**src/rtl/wb_shift_ctrl_if.sv**
```systemverilog
// Bus and engine-handshake bundle for the LED sweep controller.
interface wb_shift_ctrl_if;
    logic        i_wb_cyc;
    logic        i_wb_stb;
    logic        i_wb_we;
    logic [1:0]  i_wb_addr;
    logic [31:0] i_wb_data;
    logic        o_wb_ack;
    logic        o_wb_stall;
    logic [31:0] o_wb_data;
    logic        o_request;
    logic        i_busy;
    logic        o_irq;

    // Controller side
    modport slave (
        input  i_wb_cyc,
        input  i_wb_stb,
        input  i_wb_we,
        input  i_wb_addr,
        input  i_wb_data,
        output o_wb_ack,
        output o_wb_stall,
        output o_wb_data,
        output o_request,
        input  i_busy,
        output o_irq
    );

    // Bus master plus shift engine side
    modport master (
        output i_wb_cyc,
        output i_wb_stb,
        output i_wb_we,
        output i_wb_addr,
        output i_wb_data,
        input  o_wb_ack,
        input  o_wb_stall,
        input  o_wb_data,
        input  o_request,
        output i_busy,
        input  o_irq
    );
endinterface

```
**src/rtl/wb_shift_ctrl.sv**
```systemverilog
// Wishbone-controlled sweep sequencer: queues sweep requests for an LED
// shift engine, tracks completions and timeouts, and interrupts on drain.
module wb_shift_ctrl #(
    parameter int unsigned PEND_W        = 8,
    parameter int unsigned START_TIMEOUT = 4
) (
    input  logic           i_clk,
    input  logic           i_reset_n,
    wb_shift_ctrl_if.slave bus
);

    localparam int unsigned TMO_W   = (START_TIMEOUT > 1) ? $clog2(START_TIMEOUT) : 1;
    localparam int unsigned DONE_W  = 16;
    localparam int unsigned DATA_W  = 32;
    localparam logic [1:0] A_CTRL   = 2'd0;
    localparam logic [1:0] A_STATUS = 2'd1;
    localparam logic [1:0] A_DONE   = 2'd2;

    typedef enum logic [1:0] {
        S_IDLE       = 2'd0,
        S_REQ        = 2'd1,
        S_WAIT_START = 2'd2,
        S_WAIT_DONE  = 2'd3
    } state_t;

    state_t              state_q;
    state_t              state_d;
    logic [PEND_W-1:0]   pend_q;
    logic [PEND_W-1:0]   pend_d;
    logic [PEND_W-1:0]   pend_dec;
    logic [PEND_W:0]     pend_add;
    logic [DONE_W-1:0]   done_q;
    logic                err_q;
    logic                live_q;
    logic [TMO_W-1:0]    tmo_q;
    logic [TMO_W-1:0]    tmo_d;
    logic                sweep_done;
    logic                timeout;
    logic                xfer;
    logic                rd_req;
    logic                ctrl_wr;
    logic                stat_wr;
    logic                done_wr;
    logic [DATA_W-1:0]   status;
    logic [DATA_W-1:0]   rdata_d;
    logic                ack_q;
    logic                req_q;
    logic                irq_q;
    logic [DATA_W-1:0]   rdata_q;
    logic                unused_data;

    // Upper write-data bits carry no meaning for any register
    assign unused_data = ^bus.i_wb_data[DATA_W-1:9];

    // Bus decode; strobes in the first cycle out of reset are not accepted
    always_comb begin
        xfer    = live_q & bus.i_wb_cyc & bus.i_wb_stb;
        rd_req  = xfer & ~bus.i_wb_we;
        ctrl_wr = xfer & bus.i_wb_we & (bus.i_wb_addr == A_CTRL);
        stat_wr = xfer & bus.i_wb_we & (bus.i_wb_addr == A_STATUS);
        done_wr = xfer & bus.i_wb_we & (bus.i_wb_addr == A_DONE);
    end

    // State register
    always_ff @(posedge i_clk or negedge i_reset_n) begin
        if (!i_reset_n) begin
            state_q <= S_IDLE;
        end else begin
            state_q <= state_d;
        end
    end

    // Next-state logic
    always_comb begin
        state_d = state_q;
        unique case (state_q)
            S_IDLE: begin
                if ((pend_q != '0) && !bus.i_busy) state_d = S_REQ;
            end
            S_REQ: begin
                state_d = S_WAIT_START;
            end
            S_WAIT_START: begin
                if (bus.i_busy)   state_d = S_WAIT_DONE;
                else if (timeout) state_d = S_IDLE;
            end
            S_WAIT_DONE: begin
                if (!bus.i_busy) state_d = S_IDLE;
            end
            default: state_d = S_IDLE;
        endcase
    end

    // FSM outputs: start-timeout counting, sweep completion and timeout events
    always_comb begin
        tmo_d      = '0;
        sweep_done = 1'b0;
        timeout    = 1'b0;
        unique case (state_q)
            S_WAIT_START: begin
                if (!bus.i_busy) begin
                    if (tmo_q == TMO_W'(START_TIMEOUT - 1)) timeout = 1'b1;
                    else                                   tmo_d   = tmo_q + TMO_W'(1);
                end
            end
            S_WAIT_DONE: begin
                sweep_done = ~bus.i_busy;
            end
            default: ;
        endcase
    end

    // Pending count: non-underflowing decrement first, then clear or saturating add
    always_comb begin
        pend_dec = pend_q;
        if ((sweep_done || timeout) && (pend_q != '0)) pend_dec = pend_q - PEND_W'(1);
        pend_add = {1'b0, pend_dec} + {1'b0, bus.i_wb_data[PEND_W-1:0]};
        pend_d   = pend_dec;
        if (ctrl_wr) begin
            if (bus.i_wb_data[8])        pend_d = '0;
            else if (pend_add[PEND_W])   pend_d = '1;
            else                         pend_d = pend_add[PEND_W-1:0];
        end
    end

    // Read mux from the pre-edge register view
    always_comb begin
        status                = '0;
        status[31]            = err_q;
        status[30]            = bus.i_busy;
        status[17:16]         = 2'(state_q);
        status[PEND_W-1:0]    = pend_q;
        rdata_d               = '0;
        unique case (bus.i_wb_addr)
            A_STATUS: rdata_d = status;
            A_DONE:   rdata_d = {{(DATA_W - DONE_W){1'b0}}, done_q};
            default:  rdata_d = '0;
        endcase
    end

    // Control/status registers
    always_ff @(posedge i_clk or negedge i_reset_n) begin
        if (!i_reset_n) begin
            pend_q <= '0;
            done_q <= '0;
            err_q  <= 1'b0;
            tmo_q  <= '0;
            live_q <= 1'b0;
        end else begin
            pend_q <= pend_d;
            tmo_q  <= tmo_d;
            live_q <= 1'b1;
            if (done_wr)         done_q <= '0;
            else if (sweep_done) done_q <= done_q + DONE_W'(1);
            if (timeout)         err_q  <= 1'b1;
            else if (stat_wr)    err_q  <= 1'b0;
        end
    end

    // Registered bus and engine outputs
    always_ff @(posedge i_clk or negedge i_reset_n) begin
        if (!i_reset_n) begin
            ack_q   <= 1'b0;
            rdata_q <= '0;
            req_q   <= 1'b0;
            irq_q   <= 1'b0;
        end else begin
            ack_q   <= xfer;
            rdata_q <= rd_req ? rdata_d : '0;
            req_q   <= (state_d == S_REQ);
            irq_q   <= sweep_done & (pend_d == '0);
        end
    end

    assign bus.o_wb_ack   = ack_q;
    assign bus.o_wb_stall = 1'b0;
    assign bus.o_wb_data  = rdata_q;
    assign bus.o_request  = req_q;
    assign bus.o_irq      = irq_q;

endmodule

```
**src/flat_wrapper.sv**
```systemverilog
// flat-port wrapper written by rule: the top's interface ports become plain ports
module wb_shift_ctrl_flat 
#(
    parameter int unsigned PEND_W        = 8,
    parameter int unsigned START_TIMEOUT = 4
)
  (i_clk, i_reset_n, bus_i_wb_cyc, bus_i_wb_stb, bus_i_wb_we, bus_i_wb_addr, bus_i_wb_data, bus_o_wb_ack, bus_o_wb_stall, bus_o_wb_data, bus_o_request, bus_i_busy, bus_o_irq);
  wb_shift_ctrl_if bus_i ();
  input  logic i_clk;
  input  logic i_reset_n;
  input wire logic [$bits(bus_i.i_wb_cyc)-1:0] bus_i_wb_cyc;
  input wire logic [$bits(bus_i.i_wb_stb)-1:0] bus_i_wb_stb;
  input wire logic [$bits(bus_i.i_wb_we)-1:0] bus_i_wb_we;
  input wire logic [$bits(bus_i.i_wb_addr)-1:0] bus_i_wb_addr;
  input wire logic [$bits(bus_i.i_wb_data)-1:0] bus_i_wb_data;
  output wire logic [$bits(bus_i.o_wb_ack)-1:0] bus_o_wb_ack;
  output wire logic [$bits(bus_i.o_wb_stall)-1:0] bus_o_wb_stall;
  output wire logic [$bits(bus_i.o_wb_data)-1:0] bus_o_wb_data;
  output wire logic [$bits(bus_i.o_request)-1:0] bus_o_request;
  input wire logic [$bits(bus_i.i_busy)-1:0] bus_i_busy;
  output wire logic [$bits(bus_i.o_irq)-1:0] bus_o_irq;
  assign bus_i.i_wb_cyc = bus_i_wb_cyc;
  assign bus_i.i_wb_stb = bus_i_wb_stb;
  assign bus_i.i_wb_we = bus_i_wb_we;
  assign bus_i.i_wb_addr = bus_i_wb_addr;
  assign bus_i.i_wb_data = bus_i_wb_data;
  assign bus_o_wb_ack = bus_i.o_wb_ack;
  assign bus_o_wb_stall = bus_i.o_wb_stall;
  assign bus_o_wb_data = bus_i.o_wb_data;
  assign bus_o_request = bus_i.o_request;
  assign bus_i.i_busy = bus_i_busy;
  assign bus_o_irq = bus_i.o_irq;
  wb_shift_ctrl #(.PEND_W(PEND_W), .START_TIMEOUT(START_TIMEOUT)) u_core (.i_clk(i_clk), .i_reset_n(i_reset_n), .bus(bus_i));
endmodule
```
**config.mk**
```make
export PLATFORM = ihp-sg13g2
export DESIGN_NAME = wb_shift_ctrl_flat
export DESIGN_NICKNAME = d
export VERILOG_FILES = /design/src/rtl/wb_shift_ctrl_if.sv /design/src/rtl/wb_shift_ctrl.sv /design/src/flat_wrapper.sv
export SDC_FILE = /design/constraint.sdc
export NUM_CORES = 1
export LEC_CHECK = 0
export BUFFER_PORTS_ARGS = -buffer_cell sg13g2_buf_2
export CORE_ASPECT_RATIO = 0.75
export CORE_UTILIZATION = 40
export CTS_CLUSTER_SIZE = 4
export DETAILED_ROUTE_END_ITERATION = 8
export GPL_TIMING_DRIVEN = 0
export SLEW_MARGIN = 10
export SYNTH_ARGS = -nofsm -noshare
export SYNTH_HDL_FRONTEND = slang
export SYNTH_SLANG_ARGS = --single-unit
```
**constraint.sdc**
```tcl
create_clock -name i_clk -period 2.3 [get_ports i_clk]
set_input_delay 0.23 -clock i_clk [delete_from_list [all_inputs] [get_ports i_clk]]
set_output_delay 0.23 -clock i_clk [all_outputs]
set_load 0.05 [all_outputs]
```
**ihp-sg13g2_excerpts/config.mk**
```make
# Excerpt of ihp-sg13g2/config.mk
# A value set with ?= is a default, which the design's own settings replace.
export DONT_USE_CELLS += \
sg13g2_lgcp_1 \
sg13g2_sighold \
sg13g2_slgcp_1 \
sg13g2_dfrbp_2
export CORE_MARGIN ?= 17.5
export PLACE_DENSITY ?= 0.65
export MIN_ROUTING_LAYER    ?= Metal2
export MAX_ROUTING_LAYER    ?= Metal5
```
**ihp-sg13g2_excerpts/tech.lef**
```lef
# Excerpt of ihp-sg13g2/lef/sg13g2_tech.lef
LAYER Metal2
  TYPE ROUTING ;
  DIRECTION VERTICAL ;
  PITCH 0.48 ;
  WIDTH 0.20 ;
END Metal2
LAYER Metal3
  TYPE ROUTING ;
  DIRECTION HORIZONTAL ;
  PITCH 0.42 ;
  WIDTH 0.20 ;
END Metal3
LAYER Metal4
  TYPE ROUTING ;
  DIRECTION VERTICAL ;
  PITCH 0.48 ;
  WIDTH 0.20 ;
END Metal4
LAYER Metal5
  TYPE ROUTING ;
  DIRECTION HORIZONTAL ;
  PITCH 0.42 ;
  WIDTH 0.20 ;
END Metal5
# Excerpt of ihp-sg13g2/lef/sg13g2_stdcell.lef
SITE CoreSite
  CLASS CORE ;
  SIZE 0.48 BY 3.78 ;
END CoreSite
```
**ihp-sg13g2_excerpts/setRC.tcl**
```tcl
# Excerpt of ihp-sg13g2/setRC.tcl
# Resistance in kohm and capacitance in pF, per um of wire. Final timing uses extracted values instead.
set_layer_rc -layer Metal2 -resistance 2.53519E-03 -capacitance 1.69121E-04
set_layer_rc -layer Metal3 -resistance 1.54329E-03 -capacitance 1.82832E-04
set_layer_rc -layer Metal4 -resistance 6.31424E-04 -capacitance 1.66454E-04
set_layer_rc -layer Metal5 -resistance 6.84051E-04 -capacitance 8.57431E-05
set_wire_rc -signal -resistance 2.07259E-03 -capacitance 1.73072E-04
set_wire_rc -clock -resistance 2.48603E-03 -capacitance 1.44812E-04
```
**ihp-sg13g2_excerpts/cells.lib**
```liberty
/* Parts of the Liberty data used for synthesis and timing (excerpt, values as in the source). It
   holds, for a selection of cell families, the type with the most instances after synthesis of the
   first run. Some cells of the worst setup path after layout of the first run are included. Delay
   tables are given for some arcs of that path, cut to the rows and columns near its slews and
   loads. Of an arc's conditions, only those that set its delay on the path are kept. Further tables
   are examples, with their first few index points only. Everything else is left out. */
/* ihp-sg13g2/lib/sg13g2_stdcell_typ_1p20V_25C.lib */
library (sg13g2_stdcell_typ_1p20V_25C) {
  delay_model : table_lookup;
  capacitive_load_unit (1,pf);
  leakage_power_unit : "1pW";
  time_unit : "1ns";
  voltage_unit : "1V";
  nom_temperature : 25;
  nom_voltage : 1.2;
  operating_conditions (sg13g2_stdcell_typ_1p20V_25C) {
    process : 1;
    temperature : 25;
    voltage : 1.2;
  }
  lu_table_template (TIMING_DELAY_7x7ds1) {
    variable_1 : input_net_transition;
    variable_2 : total_output_net_capacitance;
  }
  power_lut_template (passive_POWER_7x1ds1) {
    variable_1 : input_transition_time;
  }
  cell (sg13g2_a21o_2) {
    area : 14.5152;
    pin (X) {
      direction : "output";
      function : "((A1*A2)+B1)";
      max_capacitance : 0.6;
      timing () {
        related_pin : "A2";
        timing_sense : positive_unate;
        timing_type : combinational;
        when : "!B1";
        cell_rise (TIMING_DELAY_7x7ds1) {
          index_1 ("0.0966, 0.174");
          index_2 ("0.001, 0.0468");
          values ( \
            "0.124156, 0.202096", \
            "0.149722, 0.229063" \
          );
        }
      }
    }
    pin (A1) {
      direction : "input";
      capacitance : 0.00289873;
    }
    pin (A2) {
      direction : "input";
      capacitance : 0.00289238;
    }
    pin (B1) {
      direction : "input";
      capacitance : 0.00274853;
    }
  }
  cell (sg13g2_buf_4) {
    area : 14.5152;
    pin (X) {
      direction : "output";
      function : "A";
      max_capacitance : 1.2;
      timing () {
        related_pin : "A";
        timing_sense : positive_unate;
        timing_type : combinational;
        cell_fall (TIMING_DELAY_7x7ds1) {
          index_1 ("0.0966, 0.174, 0.3294");
          index_2 ("0.001, 0.0936");
          values ( \
            "0.0998451, 0.165055", \
            "0.124525, 0.191821", \
            "0.159644, 0.231784" \
          );
        }
      }
    }
    pin (A) {
      direction : "input";
      capacitance : 0.00370215;
    }
  }
  cell (sg13g2_dfrbpq_1) {
    area : 48.9888;
    cell_leakage_power : 510.516;
    pin (Q) {
      direction : "output";
      function : "IQ";
      max_capacitance : 0.3;
    }
    pin (CLK) {
      direction : "input";
      capacitance : 0.00276968;
      internal_power () {
        rise_power (passive_POWER_7x1ds1) {
          index_1 ("0.0186, 0.0966");
          values ( \
            "0.0110468, 0.0106605" \
          );
        }
      }
    }
    pin (D) {
      direction : "input";
      capacitance : 0.00141962;
    }
    pin (RESET_B) {
      direction : "input";
      capacitance : 0.00508666;
    }
    ff (IQ,IQN) {
      clear : "RESET_B'";
      clocked_on : "CLK";
      next_state : "D";
    }
  }
  cell (sg13g2_nand2_1) {
    area : 7.2576;
    cell_leakage_power : 81.2456;
    pin (Y) {
      direction : "output";
      function : "!(A*B)";
      max_capacitance : 0.3;
    }
    pin (A) {
      direction : "input";
      capacitance : 0.00288593;
    }
    pin (B) {
      direction : "input";
      capacitance : 0.00297812;
    }
  }
  cell (sg13g2_nor2_1) {
    area : 7.2576;
    cell_leakage_power : 82.9235;
    pin (Y) {
      direction : "output";
      function : "!(A+B)";
      max_capacitance : 0.3;
    }
    pin (A) {
      direction : "input";
      capacitance : 0.00304068;
    }
    pin (B) {
      direction : "input";
      capacitance : 0.00291906;
    }
  }
  cell (sg13g2_nor2_2) {
    area : 10.8864;
    pin (Y) {
      direction : "output";
      function : "!(A+B)";
      max_capacitance : 0.3;
      timing () {
        related_pin : "B";
        timing_sense : negative_unate;
        timing_type : combinational;
        cell_rise (TIMING_DELAY_7x7ds1) {
          index_1 ("0.0186, 0.0966");
          index_2 ("0.001, 0.0234");
          values ( \
            "0.0310609, 0.0993172", \
            "0.0515849, 0.133242" \
          );
        }
      }
    }
    pin (A) {
      direction : "input";
      capacitance : 0.00580332;
    }
    pin (B) {
      direction : "input";
      capacitance : 0.00560432;
    }
  }
  cell (sg13g2_o21ai_1) {
    area : 9.072;
    pin (Y) {
      direction : "output";
      function : "!((A1+A2)*B1)";
      max_capacitance : 0.3;
      timing () {
        related_pin : "A2";
        timing_sense : negative_unate;
        timing_type : combinational;
        cell_rise (TIMING_DELAY_7x7ds1) {
          index_1 ("0.0186, 0.0966");
          index_2 ("0.001, 0.0234");
          values ( \
            "0.0584838, 0.216364", \
            "0.0878974, 0.251992" \
          );
        }
      }
    }
    pin (A1) {
      direction : "input";
      capacitance : 0.00337155;
    }
    pin (A2) {
      direction : "input";
      capacitance : 0.0033406;
    }
    pin (B1) {
      direction : "input";
      capacitance : 0.00320963;
    }
  }
}
```
# After elaboration in Yosys (flattened, before gate mapping)
# Index checks and enable logic that the tools add are counted.
[totals]
reg_bits = 65
in_bits = 40
output_inout_bits = 36
elab_cells = 63
[op_classes]
addsub = 4
eq_ne = 7
mux = 22
bitwise_logic = 10
reduce_logical = 10
[op_table]
columns = ["operator", "n"]
rows = [
  ["32-bit one-hot mux with 2 select lines", 1],
  ["16-bit 2-to-1 mux", 2],
  ["32-bit 2-to-1 mux", 1],
  ["8-bit 2-to-1 mux", 4],
  ["16-bit by 1-bit adder with 16-bit output, second input constant", 1],
  ["2-bit 2-to-1 mux", 7],
  ["8-bit by 8-bit adder with 9-bit output", 1],
  ["1-bit AND", 8],
  ["2-bit == test, second input constant", 4],
  ["8-bit logical NOT", 1],
  ["2-bit one-hot mux with 4 select lines", 1],
  ["8-bit nonzero test", 1],
  ["8-bit by 1-bit subtractor with 8-bit output, second input constant", 1],
  ["2-bit by 1-bit == test with 1-bit output, second input constant", 3],
  ["1-bit 2-to-1 mux", 6],
  ["2-bit logical NOT", 2],
  ["2-bit nonzero test", 2],
  ["2-bit by 1-bit adder with 2-bit output, second input constant", 1],
  ["1-bit logical AND", 2],
  ["1-bit inverter", 2],
  ["1-bit logical NOT", 1],
  ["1-bit logical OR", 1],
]

# Depth between registers and ports, before layout
# Gate-level depths: netlist of the first run.
[logic_depth]
ltp_word = 13
ltp_mapped = 14
ltp_nobuf = 11

# Worst setup path before layout of the first run
# OpenSTA, ideal clock, no wires.
[synth_path]
path_type = "register to register"
start = "reg u_core.pend_q[1]"
end = "reg u_core.irq_q (netlist: u_core.bus.o_irq)"
setup_time_ns = 0.127
t_arrival_ns = 1.760
setup_slack_ns = 0.413
path_stages_with_launch = 13
path_buffers = 1
period_less_slack_ns = 1.887
cell_sequence = "dfrbpq_1 -> buf_8 -> or2_1 -> nor4_2 -> mux2_2 -> and2_1 -> nor3_1 -> a21oi_2 -> a21o_2 -> a21o_1 -> and4_2 -> or4_1 -> nor3_2"
[synth_between]
elab_chain_len = 9
[synth_lines]
columns = ["element", "line", "rtl"]
rows = [
  ["from (decl)", "wb_shift_ctrl.sv:28", "logic [PEND_W-1:0] pend_q;"],
  ["from (signal assigned)", "wb_shift_ctrl.sv:150", "pend_q <= pend_d;"],
  ["branches (longest 2 deep; another with 8-bit by 1-bit subtractor with 8-bit output)", "-", ""],
  ["8-bit 2-to-1 mux (*)", "wb_shift_ctrl.sv:116", "if ((sweep_done || timeout) && (pend_q != '0)) pend_dec = pend_q - PEND_W'(1);"],
  ["8-bit by 8-bit adder with 9-bit output", "wb_shift_ctrl.sv:117", "pend_add = {1'b0, pend_dec} + {1'b0, bus.i_wb_data[PEND_W-1:0]};"],
  ["8-bit 2-to-1 mux", "wb_shift_ctrl.sv:121", "else if (pend_add[PEND_W]) pend_d = '1;"],
  ["8-bit 2-to-1 mux", "wb_shift_ctrl.sv:120", "if (bus.i_wb_data[8]) pend_d = '0;"],
  ["8-bit 2-to-1 mux (*)", "wb_shift_ctrl.sv:119", "if (ctrl_wr) begin"],
  ["net u_core.pend_d[4]", "wb_shift_ctrl.sv:29", "logic [PEND_W-1:0] pend_d;"],
  ["8-bit logical NOT (*)", "wb_shift_ctrl.sv:171", "irq_q <= sweep_done & (pend_d == '0);"],
  ["1-bit AND (*)", "wb_shift_ctrl.sv:171", ""],
  ["to (signal assigned)", "wb_shift_ctrl.sv:171", ""],
  ["to (decl)", "wb_shift_ctrl.sv:48", "logic irq_q;"],
]
# Mark *: on every way through the listed nets, which the timed path passes.
# A chain may end at the register's enable or synchronous reset.

# Worst setup path after layout of the first run
[layout_path]
start = "reg u_core.pend_q[3]"
end = "reg u_core.irq_q (netlist: u_core.bus.o_irq)"
# The elaborated chain is that of the path after synthesis.

# The excerpt's cells in the synthesized netlist of the first run
[synth_cells_by_type]
columns = ["cell_type", "n", "total_area_um2"]
rows = [
  ["dfrbpq_1", 53, 2596.4],
  ["nor2_1", 45, 326.6],
  ["nand2_1", 21, 152.4],
  ["o21ai_1", 20, 181.4],
  ["a21o_2", 3, 43.5],
  ["nor2_2", 3, 32.7],
  ["buf_4", 2, 29.0],
  ["other types (37)", 218, 2329.1],
  ["total", 365, 5691.2],
]

# Cell delays on the worst setup path of the routed design of the first run
# With extracted wires. A load is pins plus wire; the timer also models wire resistance, so a delay can differ from the table's value at that load.
[layout_launch]
path_type = "register to register"
launch_clk_at_ns = 0.2378
[layout_arcs]
columns = ["cell_type", "pins", "edge_in_out", "input_wire_delay_ns", "input_slew_ns", "load_pF", "arc_delay_ns", "out_arrival_ns"]
rows = [
  ["dfrbpq_1", "CLK->Q", "rise->fall", 0.0000, 0.0498, 0.0090, 0.1888, 0.4266],
  ["buf_8", "A->X", "fall->fall", 0.0001, 0.0363, 0.0100, 0.0747, 0.5014],
  ["buf_2", "A->X", "fall->fall", 0.0001, 0.0200, 0.0352, 0.1075, 0.6089],
  ["nor2_2", "B->Y", "fall->rise", 0.0003, 0.0657, 0.0097, 0.0729, 0.6822],
  ["nand4_1", "A->Y", "rise->fall", 0.0001, 0.0662, 0.0151, 0.1888, 0.8710],
  ["buf_4", "A->X", "fall->fall", 0.0003, 0.1969, 0.0079, 0.1347, 1.0060],
  ["buf_2", "A->X", "fall->fall", 0.0000, 0.0290, 0.0338, 0.1096, 1.1157],
  ["and2_2", "B->X", "fall->fall", 0.0006, 0.0637, 0.0152, 0.1176, 1.2339],
  ["o21ai_1", "A2->Y", "fall->rise", 0.0001, 0.0396, 0.0072, 0.1109, 1.3449],
  ["a21o_2", "A2->X", "rise->rise", 0.0000, 0.1098, 0.0139, 0.1505, 1.4954],
  ["nand3_1", "A->Y", "rise->fall", 0.0002, 0.0455, 0.0079, 0.0959, 1.5916],
  ["a21o_2", "A2->X", "fall->fall", 0.0001, 0.0893, 0.0280, 0.1999, 1.7915],
  ["buf_2", "A->X", "fall->fall", 0.0008, 0.0683, 0.0105, 0.0971, 1.8894],
  ["a22oi_1", "A1->Y", "fall->rise", 0.0001, 0.0300, 0.0067, 0.0917, 1.9812],
  ["nor2_2", "B->Y", "rise->fall", 0.0000, 0.0987, 0.0142, 0.0676, 2.0489],
  ["or4_1", "C->X", "fall->fall", 0.0002, 0.0529, 0.0058, 0.1963, 2.2454],
  ["nor3_2", "C->Y", "fall->rise", 0.0000, 0.0495, 0.0026, 0.0631, 2.3085],
]
[layout_capture]
t_arrival_ns = 2.3085
t_required_ns = 2.4154
setup_slack_ns = 0.1070

==> flow_summary.toml, run 1 <==
[outcome]
status = "completed"

[power]
peakVddDrop_uv = 2175
p_per_area_mw_per_mm2 = 345.2
leakage_nw = 455.5

[detailed_routing]
vias_per_cell = 5.992
remaining_drc_errors = 0
wl_per_cell_um = 24.62
drt_wl_total_um = 11800
postRouteAntennaNets = 0
drt_first_pass_iters = 4
vias = 2870
drt_iter0_drc = 181

[timing]
max_freq_mhz = 456.0
hold_viol_final = 0
skew_ps = 5.135
tightest_slew_ps = 320.2
maxSlewHeadroom_pct = 87.23
period_share_pct = 95.35
period_minus_slack_ps = 2193
hold_ws_ps = 176.4
setup_violations = 0
finalMaxSlewViolations = 0
drv_fanout = 0

[place]
dp.cells = 436
hpwl_um = 9009
gp_congestion = 0.4999
io_buffers = 39
dpl-instance-area_mm2 = 0.006278

[worst_setup_path]
cpMostUsedCell = "buf_2"
worstSetupPathType = "reg2reg"
required_ps = 2420
crit_buf_inv = 5
rr_endpoint = "u_core.bus.o_irq"
slowest_stage = "a21o_2"
path_cells = "buf_8 -> buf_2 -> nor2_2 -> nand4_1 -> buf_4 -> buf_2 -> and2_2 -> o21ai_1 -> a21o_2 -> nand3_1 -> a21o_2 -> buf_2 -> a22oi_1 -> nor2_2 -> or4_1 -> nor3_2"
cp.arrival_ps = 2310
rr_worst_depth = 16
rr_startpoint = "u_core.pend_q[3]"
cp-start-kind = "flip-flop"
critical_path_depth = 16
path_max_fanout = 8
endpoint = "u_core.bus.o_irq"
slowest_delay_ps = 200
end_kind = "flip-flop"
cp-startpoint = "u_core.pend_q[3]"
rrSetupSlack_ps = 110
cpLargestDelayFamily = "simple AND/OR/NAND/NOR gates"

[synthesis]
netlist_area_mm2 = 0.005692
synthTopCellsByArea = "dfrbpq_1, nor2_1, o21ai_1"
syn_inst = 365
synth_flop_cell = "dfrbpq_1"
yosys.area.top_type_share_pct = 45.62
synth_cell_types = 44
syn_area_per_cell_um2 = 15.59
ys_ff_latch = 53
synth_top_area_cell = "dfrbpq_1"
yosys_warnings = 1
ys_seq_area_share_pct = 45.62

[floorplan]
tap_cells = 0
coreArea_mm2 = 0.01349
dieHeight_um = 138.3
die_w_um = 172.7
floorplan.io_pins = 76
num_rows = 26
dieArea_mm2 = 0.02389
start_util_pct = 42.19

[cts]
clk_pin_slew_ps = 50
cts_made_buffers = 9
ctsRootBufferMaster = "buf_4"
cts_sinks = 53
cts_buffer_depth = 2
cts_tree = "done"
holdBufCountCts = 0
htree_levels = 3
insertion_delay_ps = 240

[cells_and_area]
diodes = 0
instances_no_fill = 479
syn_to_final_growth_pct = 17.85
seq_area_mm2 = 0.002600
fin_area_mm2 = 0.006708
num-fill-cells = 794
multiInputGateArea_mm2 = 0.002732
final_nets = 518
post-route-util_pct = 49.72
post_route_cells_drive_above_1_share_pct = 19.83

[run]
maxCapViolCount = 0

[global_route]
grtUsageTotal_pct = 6.489
grt_max_degree = 9
metal2_usage_pct = 14.34
grt_pass1_wl_um = 17880
grt_pass1_vias = 2851
top_usage_layer = "Metal2"
antenna_found_initial = 0
grt_remaining_overflow = 0
use_metal4_pct = 0
metal3_usage_pct = 11.78

[min_path]
hold_class = "in2reg"
==> worst register-to-register path: stages (launching register included) <==
cell      delay (ps)
dfrbpq_1         190
buf_8             70
buf_2            110
nor2_2            70
nand4_1          190
buf_4            140
buf_2            110
and2_2           120
o21ai_1          110
a21o_2           150
nand3_1          100
a21o_2           200
buf_2            100
a22oi_1           90
nor2_2            70
or4_1            200
nor3_2            60
==> metal layers <==
| layer | share of wire [%] | wire, um |
|---|---|---|
| Metal5 | 0.059 | 7 |
| Metal4 | 2.3 | 273 |
| Metal2 | 49 | 5806 |
| Metal3 | 48 | 5708 |
==> how the worst min path moves through the flow <==
stage                            from                  endpoint  cells past startpoint
detailed placement   u_core.done_q[8]   u_core.bus.o_wb_data[8]                      1
CTS                        bus_i_busy      u_core.bus.o_request                      2
finish                     bus_i_busy      u_core.bus.o_request                      2
floorplan           u_core.done_q[11]  u_core.bus.o_wb_data[11]                      1
global route               bus_i_busy      u_core.bus.o_request                      2
global placement     u_core.done_q[8]   u_core.bus.o_wb_data[8]                      1
==> power by group <==
part | switching [mW] | internal [mW]
combinational | 0.297 | 0.232
sequential | 0.0667 | 1.38
clock | 0.192 | 0.148
total | 0.555 | 1.76
==> cells in the final DEF, fill, tap and decap left out, types with 8 or more instances in the layout <==
cell type and count:
buf_2 45, nor2_2 8, xnor2_1 10, tielo 13, nand2_1 21, dfrbpq_1 51
and2_1 16, xor2_1 9, inv_1 23, a21oi_1 15, nor3_1 16, nor2_1 40
buf_4 12, buf_1 63, a22oi_1 15, nand4_1 8, o21ai_1 20, nand3_1 15
==> logic make-up (layout without fill, tap and decap cells) <==
logic type | Yosys count | count (layout) | share of synthesized area (%)
multiplexers | 6 | 6 | 2.008
AO/OA/AOI/OAI | 62 | 62 | 11.21
other | 2 | 14 | 0.2550
AND/OR/NAND/NOR | 177 | 177 | 29.27
flip-flops | 53 | 53 | 45.62
buffers and inverters | 46 | 148 | 6.791
XOR/XNOR | 19 | 19 | 4.846
==> per-stage QoR <==
stage | setup TNS, ps | power [mW] | setup slack (ps)
floorplan | 0 | 1.801 | 412.8
global placement | 0 | 1.906 | 84.92
detailed placement | -51.01 | 1.928 | -51.01
CTS | 0 | 2.274 | 24.18
global route | -57.66 | 2.416 | -57.66
finish | 0 | 2.316 | 107.0
==> area by class of cell <==
type	count	share of cell area (%)
multi-input cells	264	40.74
flip-flops and latches	53	38.76
repair buffers	90	11.04
plain buffers	26	4.138
clock buffers	9	1.948
inverters	20	1.623
tie cells	14	1.515
clock inverters	3	0.2434
==> flip-flops by register name (all words and copies together), names as in the netlist <==
register / cells
u_core.state_q: 2
u_core.bus.o_irq: 1
u_core.tmo_q: 2
u_core.pend_q: 8
u_core.bus.o_wb_data: 20
u_core.done_q: 16
u_core.live_q: 1
u_core.bus.o_wb_ack: 1
u_core.err_q: 1
u_core.bus.o_request: 1
==> what timing repair did <==
action / in CTS / in global routing
cloned: 0 / 0
pin swaps: 5 / 13
endpoints found under the setup margin: 1 / 3
gates resized for setup: 3 / 14
setup buffers: 8 / 24
==> Yosys cell counts (2+ instances only) <==
cell      number
nor2b_1        7
or3_2          3
a221oi_1       3
xor2_1         9
a21o_1         3
mux2_2         3
o21ai_1       20
nand2_1       21
a22oi_1       15
buf_1         18
nand3_1       15
or2_1          7
and2_1        17
inv_1         20
mux2_1         3
and3_1         6
nor2_2         3
dfrbpq_1      53
nand4_1        8
nor3_1        17
a21o_2         3
nor3_2         4
or4_1          3
buf_8          4
nand2b_1       4
a21oi_1       17
or3_1          2
xnor2_1       10
and4_1         3
buf_4          2
nor2_1        45
nor4_1         4
nand3b_1       2
Power figures use the tool's default switching activity.
==> run 2, diff against run 1 <==
Settings changed: ABC_AREA set to 1.
==> run 2 against run 1 <==
- sequential cell count unchanged
- via count is 16% lower
- die area shrank 10%
- combinational power is 74% higher
- register-to-register slack lost 50 ps
- cell area down 8.9%
- hold slack got worse by 16 ps
- sequential share of layout area rose by 3.8 points
- core utilization is 0.93 points higher
- count of clock-buffer cells in the layout is the same
- area after synthesis is 13% lower
- sequential power rose by 4%
==> flow_summary.toml, run 2 <==
[outcome]
status = "completed"

[cells_and_area]
largest_reg_flops = 20
post-route-util_pct = 50.65
multiInputGateArea_mm2 = 0.001938
num-fill-cells = 728
final_cell_mix = "buf_1, inv_1, dfrbpq_1"
seq_area_mm2 = 0.002604
syn_to_final_growth_pct = 23.64
post_route_cells_drive_above_1_share_pct = 21.55
final_nets = 503
diodes = 0
final_common_cell = "buf_1"

[timing]
drv_fanout = 0
period_minus_slack_ps = 2240
hold_viol_final = 0
setup_violations = 0
period_share_pct = 97.39
max_freq_mhz = 446.4
rsz0062_at_grt = "yes"
skew_ps = 5.124
finalMaxSlewViolations = 0
tightest_slew_ps = 323.3
maxSlewHeadroom_pct = 87.11
hold_ws_ps = 160.5

[synthesis]
synth_flop_cell = "dfrbpq_1"
yosys.area_share.xor_xnor_pct = 4.406
yosys-top-cells-count = "dfrbpq_1, inv_1, nand2_1, nor2_1, nor3_1"
ys_seq_area_share_pct = 52.54
synth_comb_area_leader = "simple AND/OR/NAND/NOR gates"
synth_cell_types = 27
yosysMostFrequentCell = "dfrbpq_1"
yosys.area_share.simple_pct = 29.44
netlist_area_mm2 = 0.004942
synthTopCellsByArea = "dfrbpq_1, nand2_1, inv_1"
syn_area_per_cell_um2 = 15.07
ys_ff_latch = 53
synth_top_area_cell = "dfrbpq_1"
yosys.area.top_type_share_pct = 52.54
yosys_warnings = 1
syn_inst = 328
synthMuxAreaShare_pct = 0
synth_compound_area_share_pct = 4.620

[place]
hpwl_um = 6882
gp_congestion = 0.4757
io_buffers = 39

[cts]
ctsRootBufferMaster = "buf_4"
cts_tree = "done"
htree_levels = 3
cts_sinks = 53
cts_made_buffers = 9
clk_pin_slew_ps = 50
insertion_delay_ps = 230
cts_buffer_depth = 2

[detailed_routing]
drt_first_pass_iters = 4
remaining_drc_errors = 0
vias = 2420
vias_per_cell = 5.216
postRouteAntennaNets = 0
drt_iter0_drc = 137
drt_wl_total_um = 9598
wl_per_cell_um = 20.69

[min_path]
min_to = "u_core.tmo_q[0]"
hold_class = "in2reg"
whs_path_depth = 2
min_from = "bus_i_busy"

[worst_setup_path]
rrSetupSlack_ps = 60
rr_worst_depth = 27
required_ps = 2420
cp.arrival_ps = 2360
rr_endpoint = "u_core.bus.o_irq"
cp-start-kind = "flip-flop"
rr_startpoint = "u_core.pend_q[0]"
worstSetupPathType = "reg2reg"
path_max_fanout = 4
end_kind = "flip-flop"

[floorplan]
dieArea_mm2 = 0.02144
start_util_pct = 40.96
coreArea_mm2 = 0.01207
num_rows = 25
floorplan.io_pins = 76
dieHeight_um = 131.3
tap_cells = 0
die_w_um = 163.4

[global_route]
antenna_found_initial = 0
grt_pass1_vias = 2337
grt_pass1_wl_um = 13920
grt_max_degree = 9
grt_remaining_overflow = 0
grtUsageTotal_pct = 5.670

[power]
power_mw = 2.769
p_per_area_mw_per_mm2 = 453.1
peakVddDrop_uv = 7339
leakage_nw = 395.8

[run]
maxCapViolCount = 0
run 2: changes by cell type after synthesis, moves of 8 or more:
cell / delta
nor2_1: -15
o21ai_1: -10
inv_1: +30
nand2_2: +18
and2_1: -17
nor3_1: +11
a21oi_1: -13
xor2_1: -8
nand2_1: +23
run 2: final cells by class:
type	instances	area share, %
clock inverter	3	0.2672
inverter	52	4.840
tie	14	1.663
sequential	53	42.61
buffer	17	2.286
clock buffer	9	2.138
timing repair buffer	112	14.49
multi-input combinational	204	31.71
run 2: worst max path at each step:
stage                                 start  slack (ps)  cells after the start                to
final                      u_core.pend_q[0]          60                     27  u_core.bus.o_irq
after CTS                 u_core.state_q[0]           2                     21  u_core.bus.o_irq
after global placement           bus_i_busy         -80                     23  u_core.bus.o_irq
after detailed placement         bus_i_busy        -100                     23  u_core.bus.o_irq
after floorplan                  bus_i_busy         430                     22  u_core.bus.o_irq
after global routing        u_core.tmo_q[0]        -200                     25  u_core.bus.o_irq
run 2: what timing repair did:
action	in CTS	in global routing
pin swaps	1	22
setup buffers	0	59
hold buffers	0	0
setup endpoints to repair	1	9
gates resized for setup	0	17
run 2: critical path: stages (launching register included):
cell      delay [ps]
dfrbpq_1         190
inv_1             90
nand2_1           70
nor2_1            90
nand2_2          100
nand3_1          110
buf_1            100
inv_2             40
nor2_2            70
nor2_2            60
a21oi_2           80
buf_1             80
buf_1             70
buf_1             70
buf_1             70
buf_1             70
buf_1             70
buf_1             60
buf_1             60
buf_1             70
buf_1             70
xnor2_1           90
nand2_1           60
nand2_1           50
nand2_2           60
nor2_2            70
nand2_2           50
nor2_2            40
run 2: layer usage:
metal | global-route usage [%] | wire length [um]
Metal2 | 12.27 | 5017
Metal3 | 10.51 | 4406
Metal4 | 0 | 173
Metal5 | 0 | 0
run 2: through the flow:
stage                     setup slack, ps  setup TNS, ps  instances  area (um^2)
after floorplan                     431.9              0        340         5030
after global placement             -79.69         -79.69        379         5383
after detailed placement           -103.7         -103.7        393         5485
after CTS                           2.456              0        405         5632
after global routing               -196.0         -327.8        464         6111
final                               60.07              0        464         6111
run 2: power by group:
group / internal [mW] / total (mW) / switching (mW)
Clock: 0.148 / 0.337 / 0.189
Combinational: 0.406 / 0.922 / 0.516
Sequential: 1.44 / 1.51 / 0.0684
run 2: kinds of logic after synthesis:
group	Yosys count
other	2
AOI/OAI and AO/OA	23
and+or+nand+nor	166
buffers and inverters	69
xor gates and xnor gates	15
DFF	53
==> run 3, diff against run 2 <==
Settings changed: CORE_MARGIN set to 22, HOLD_SLACK_MARGIN set to 0.03, RECOVER_POWER set to 100.
==> run 3 against run 2 <==
- register-to-register slack better by 140 ps
- maximum frequency increased by 6.9%
- count of clock-buffer cells in the layout is the same
- cell count shrank 11%
- routed wire length down 11%
- global-route usage decreased by 0.69 points
- clock power rose by 2%
- largest power group unchanged
==> flow_summary.toml, run 3 (same netlist as run 2, synthesis figures left out) <==
[outcome]
status = "completed"

[timing]
setup_violations = 0
hold_ws_ps = 153.2
maxSlewHeadroom_pct = 88.26
period_share_pct = 91.12
hold_viol_final = 0
skew_ps = 8.004
finalMaxSlewViolations = 0
max_freq_mhz = 477.1
setup_tns_ps = 0
period_minus_slack_ps = 2096
tightest_slew_ps = 294.5
drv_fanout = 0
setup_slack_ps = 204.1

[cells_and_area]
largest_reg_flops = 20
final_common_cell = "buf_1"
seq_area_mm2 = 0.002602
syn_to_final_growth_pct = 15.09
instances_no_fill = 415
post-route-util_pct = 46.97
final_cell_mix = "buf_1, inv_1, dfrbpq_1"
fin_area_mm2 = 0.005688
diodes = 0
final_nets = 454
post_route_cells_drive_above_1_share_pct = 16.39
num-fill-cells = 730
multiInputGateArea_mm2 = 0.001920

[global_route]
grtUsageTotal_pct = 4.980
grt_remaining_overflow = 0
grt_pass1_wl_um = 13360
grt_max_degree = 9
antenna_found_initial = 0
grt_pass1_vias = 2231

[floorplan]
start_util_pct = 40.81
dieArea_mm2 = 0.02418
dieHeight_um = 140.3
coreArea_mm2 = 0.01211
num_rows = 25
tap_cells = 0
die_w_um = 172.4
floorplan.io_pins = 76

[cts]
insertion_delay_ps = 240
holdBufCountCts = 0
cts_tree = "done"
cts_sinks = 53
cts_made_buffers = 9
clk_pin_slew_ps = 50
htree_levels = 3
cts_buffer_depth = 2
ctsRootBufferMaster = "buf_4"

[detailed_routing]
remaining_drc_errors = 0
wl_per_cell_um = 20.63
postRouteAntennaNets = 0
drt_first_pass_iters = 4
drt_wl_total_um = 8563
drt_iter0_drc = 67
vias = 2144
vias_per_cell = 5.166

[min_path]
whs_path_depth = 2
hold_class = "in2reg"
min_to = "u_core.tmo_q[0]"
min_from = "bus_i_busy"

[place]
gp_congestion = 0.5107
dp.cells = 393
hpwl_um = 6845
dpl-instance-area_mm2 = 0.005485
io_buffers = 39
dp_slack_ps = -91.01

[worst_setup_path]
worstSetupPathType = "reg2reg"
end_kind = "flip-flop"
crit_buf_inv = 2
cp-startpoint = "u_core.tmo_q[0]"
rr_endpoint = "u_core.bus.o_irq"
path_max_fanout = 7
critical_path_depth = 23
cp-start-kind = "flip-flop"
cp.arrival_ps = 2220
rr_startpoint = "u_core.tmo_q[0]"
rr_worst_depth = 23
slowest_delay_ps = 200
required_ps = 2420
slowest_stage = "dfrbpq_2"
path_cells = "nand2_1 -> inv_2 -> nand3_1 -> nand2_2 -> nand3_1 -> nor2_2 -> inv_2 -> nor2_2 -> xnor2_1 -> xor2_1 -> nand2_2 -> nand2_2 -> nand2_2 -> nand2_2 -> nand2_2 -> nand3_1 -> nand2_2 -> nand2_1 -> nand2_1 -> nand2_2 -> nor2_2 -> nand2_2 -> nor2_2"
cpLargestDelayFamily = "simple AND/OR/NAND/NOR gates"
rrSetupSlack_ps = 200
cpMostUsedCell = "nand2_2"

[power]
p_per_area_mw_per_mm2 = 449.0
power_mw = 2.554
leakage_nw = 423.4
peakVddDrop_uv = 6679

[run]
maxCapViolCount = 0
-- run 3: cell count changes in the layout (fill, tap and decap cells not counted), sizes merged --
| cell | delta |
|---|---|
| buf | -49 |
-- run 3: final cells by class --
| type | count | share of cell area [%] |
|---|---|---|
| inverters | 52 | 5.167 |
| clock buffers | 9 | 2.297 |
| plain buffers | 17 | 2.456 |
| flip-flops and latches | 53 | 45.74 |
| tie cells | 14 | 1.786 |
| repair buffers | 63 | 8.517 |
| multi-input cells | 204 | 33.75 |
| clock inverters | 3 | 0.2871 |
-- run 3: layer usage --
metal / GRT usage (%) / up-vias / wire, um
Metal2: 10.55 / 913 / 4146
Metal5: 0 / - / 0
Metal1: - / 1217 / -
Metal4: 0 / 0 / 40
Metal3: 9.433 / 14 / 4377
-- run 3: worst register-to-register path, stage by stage (launching register included) --
cell and delay, ps:
dfrbpq_2 200, nand2_1 70, inv_2 40, nand3_1 130, nand2_2 60, nand3_1 160
nor2_2 130, inv_2 50, nor2_2 90, xnor2_1 150, xor2_1 120, nand2_2 50
nand2_2 60, nand2_2 40, nand2_2 50, nand2_2 40, nand3_1 80, nand2_2 110
nand2_1 70, nand2_1 50, nand2_2 60, nor2_2 60, nand2_2 60, nor2_2 50
-- run 3: power by group --
part	internal, mW	switching, mW
sequential	1.44	0.0700
combinational	0.290	0.410
clock	0.148	0.197
total	1.88	0.676
-- run 3: repair_timing --
| item | CTS | global route |
|---|---|---|
| endpoints found under the setup margin | 0 | 9 |
| setup buffers | 0 | 10 |
| resized for setup | 0 | 11 |
| endpoints found under the hold margin | 0 | 0 |
-- run 3: worst max-delay path by stage --
stage,end
3_5_place_dp,u_core.bus.o_irq
6_report,u_core.bus.o_irq
3_3_place_gp,u_core.bus.o_irq
4_1_cts,u_core.bus.o_irq
5_1_grt,u_core.bus.o_irq
2_1_floorplan,u_core.bus.o_irq
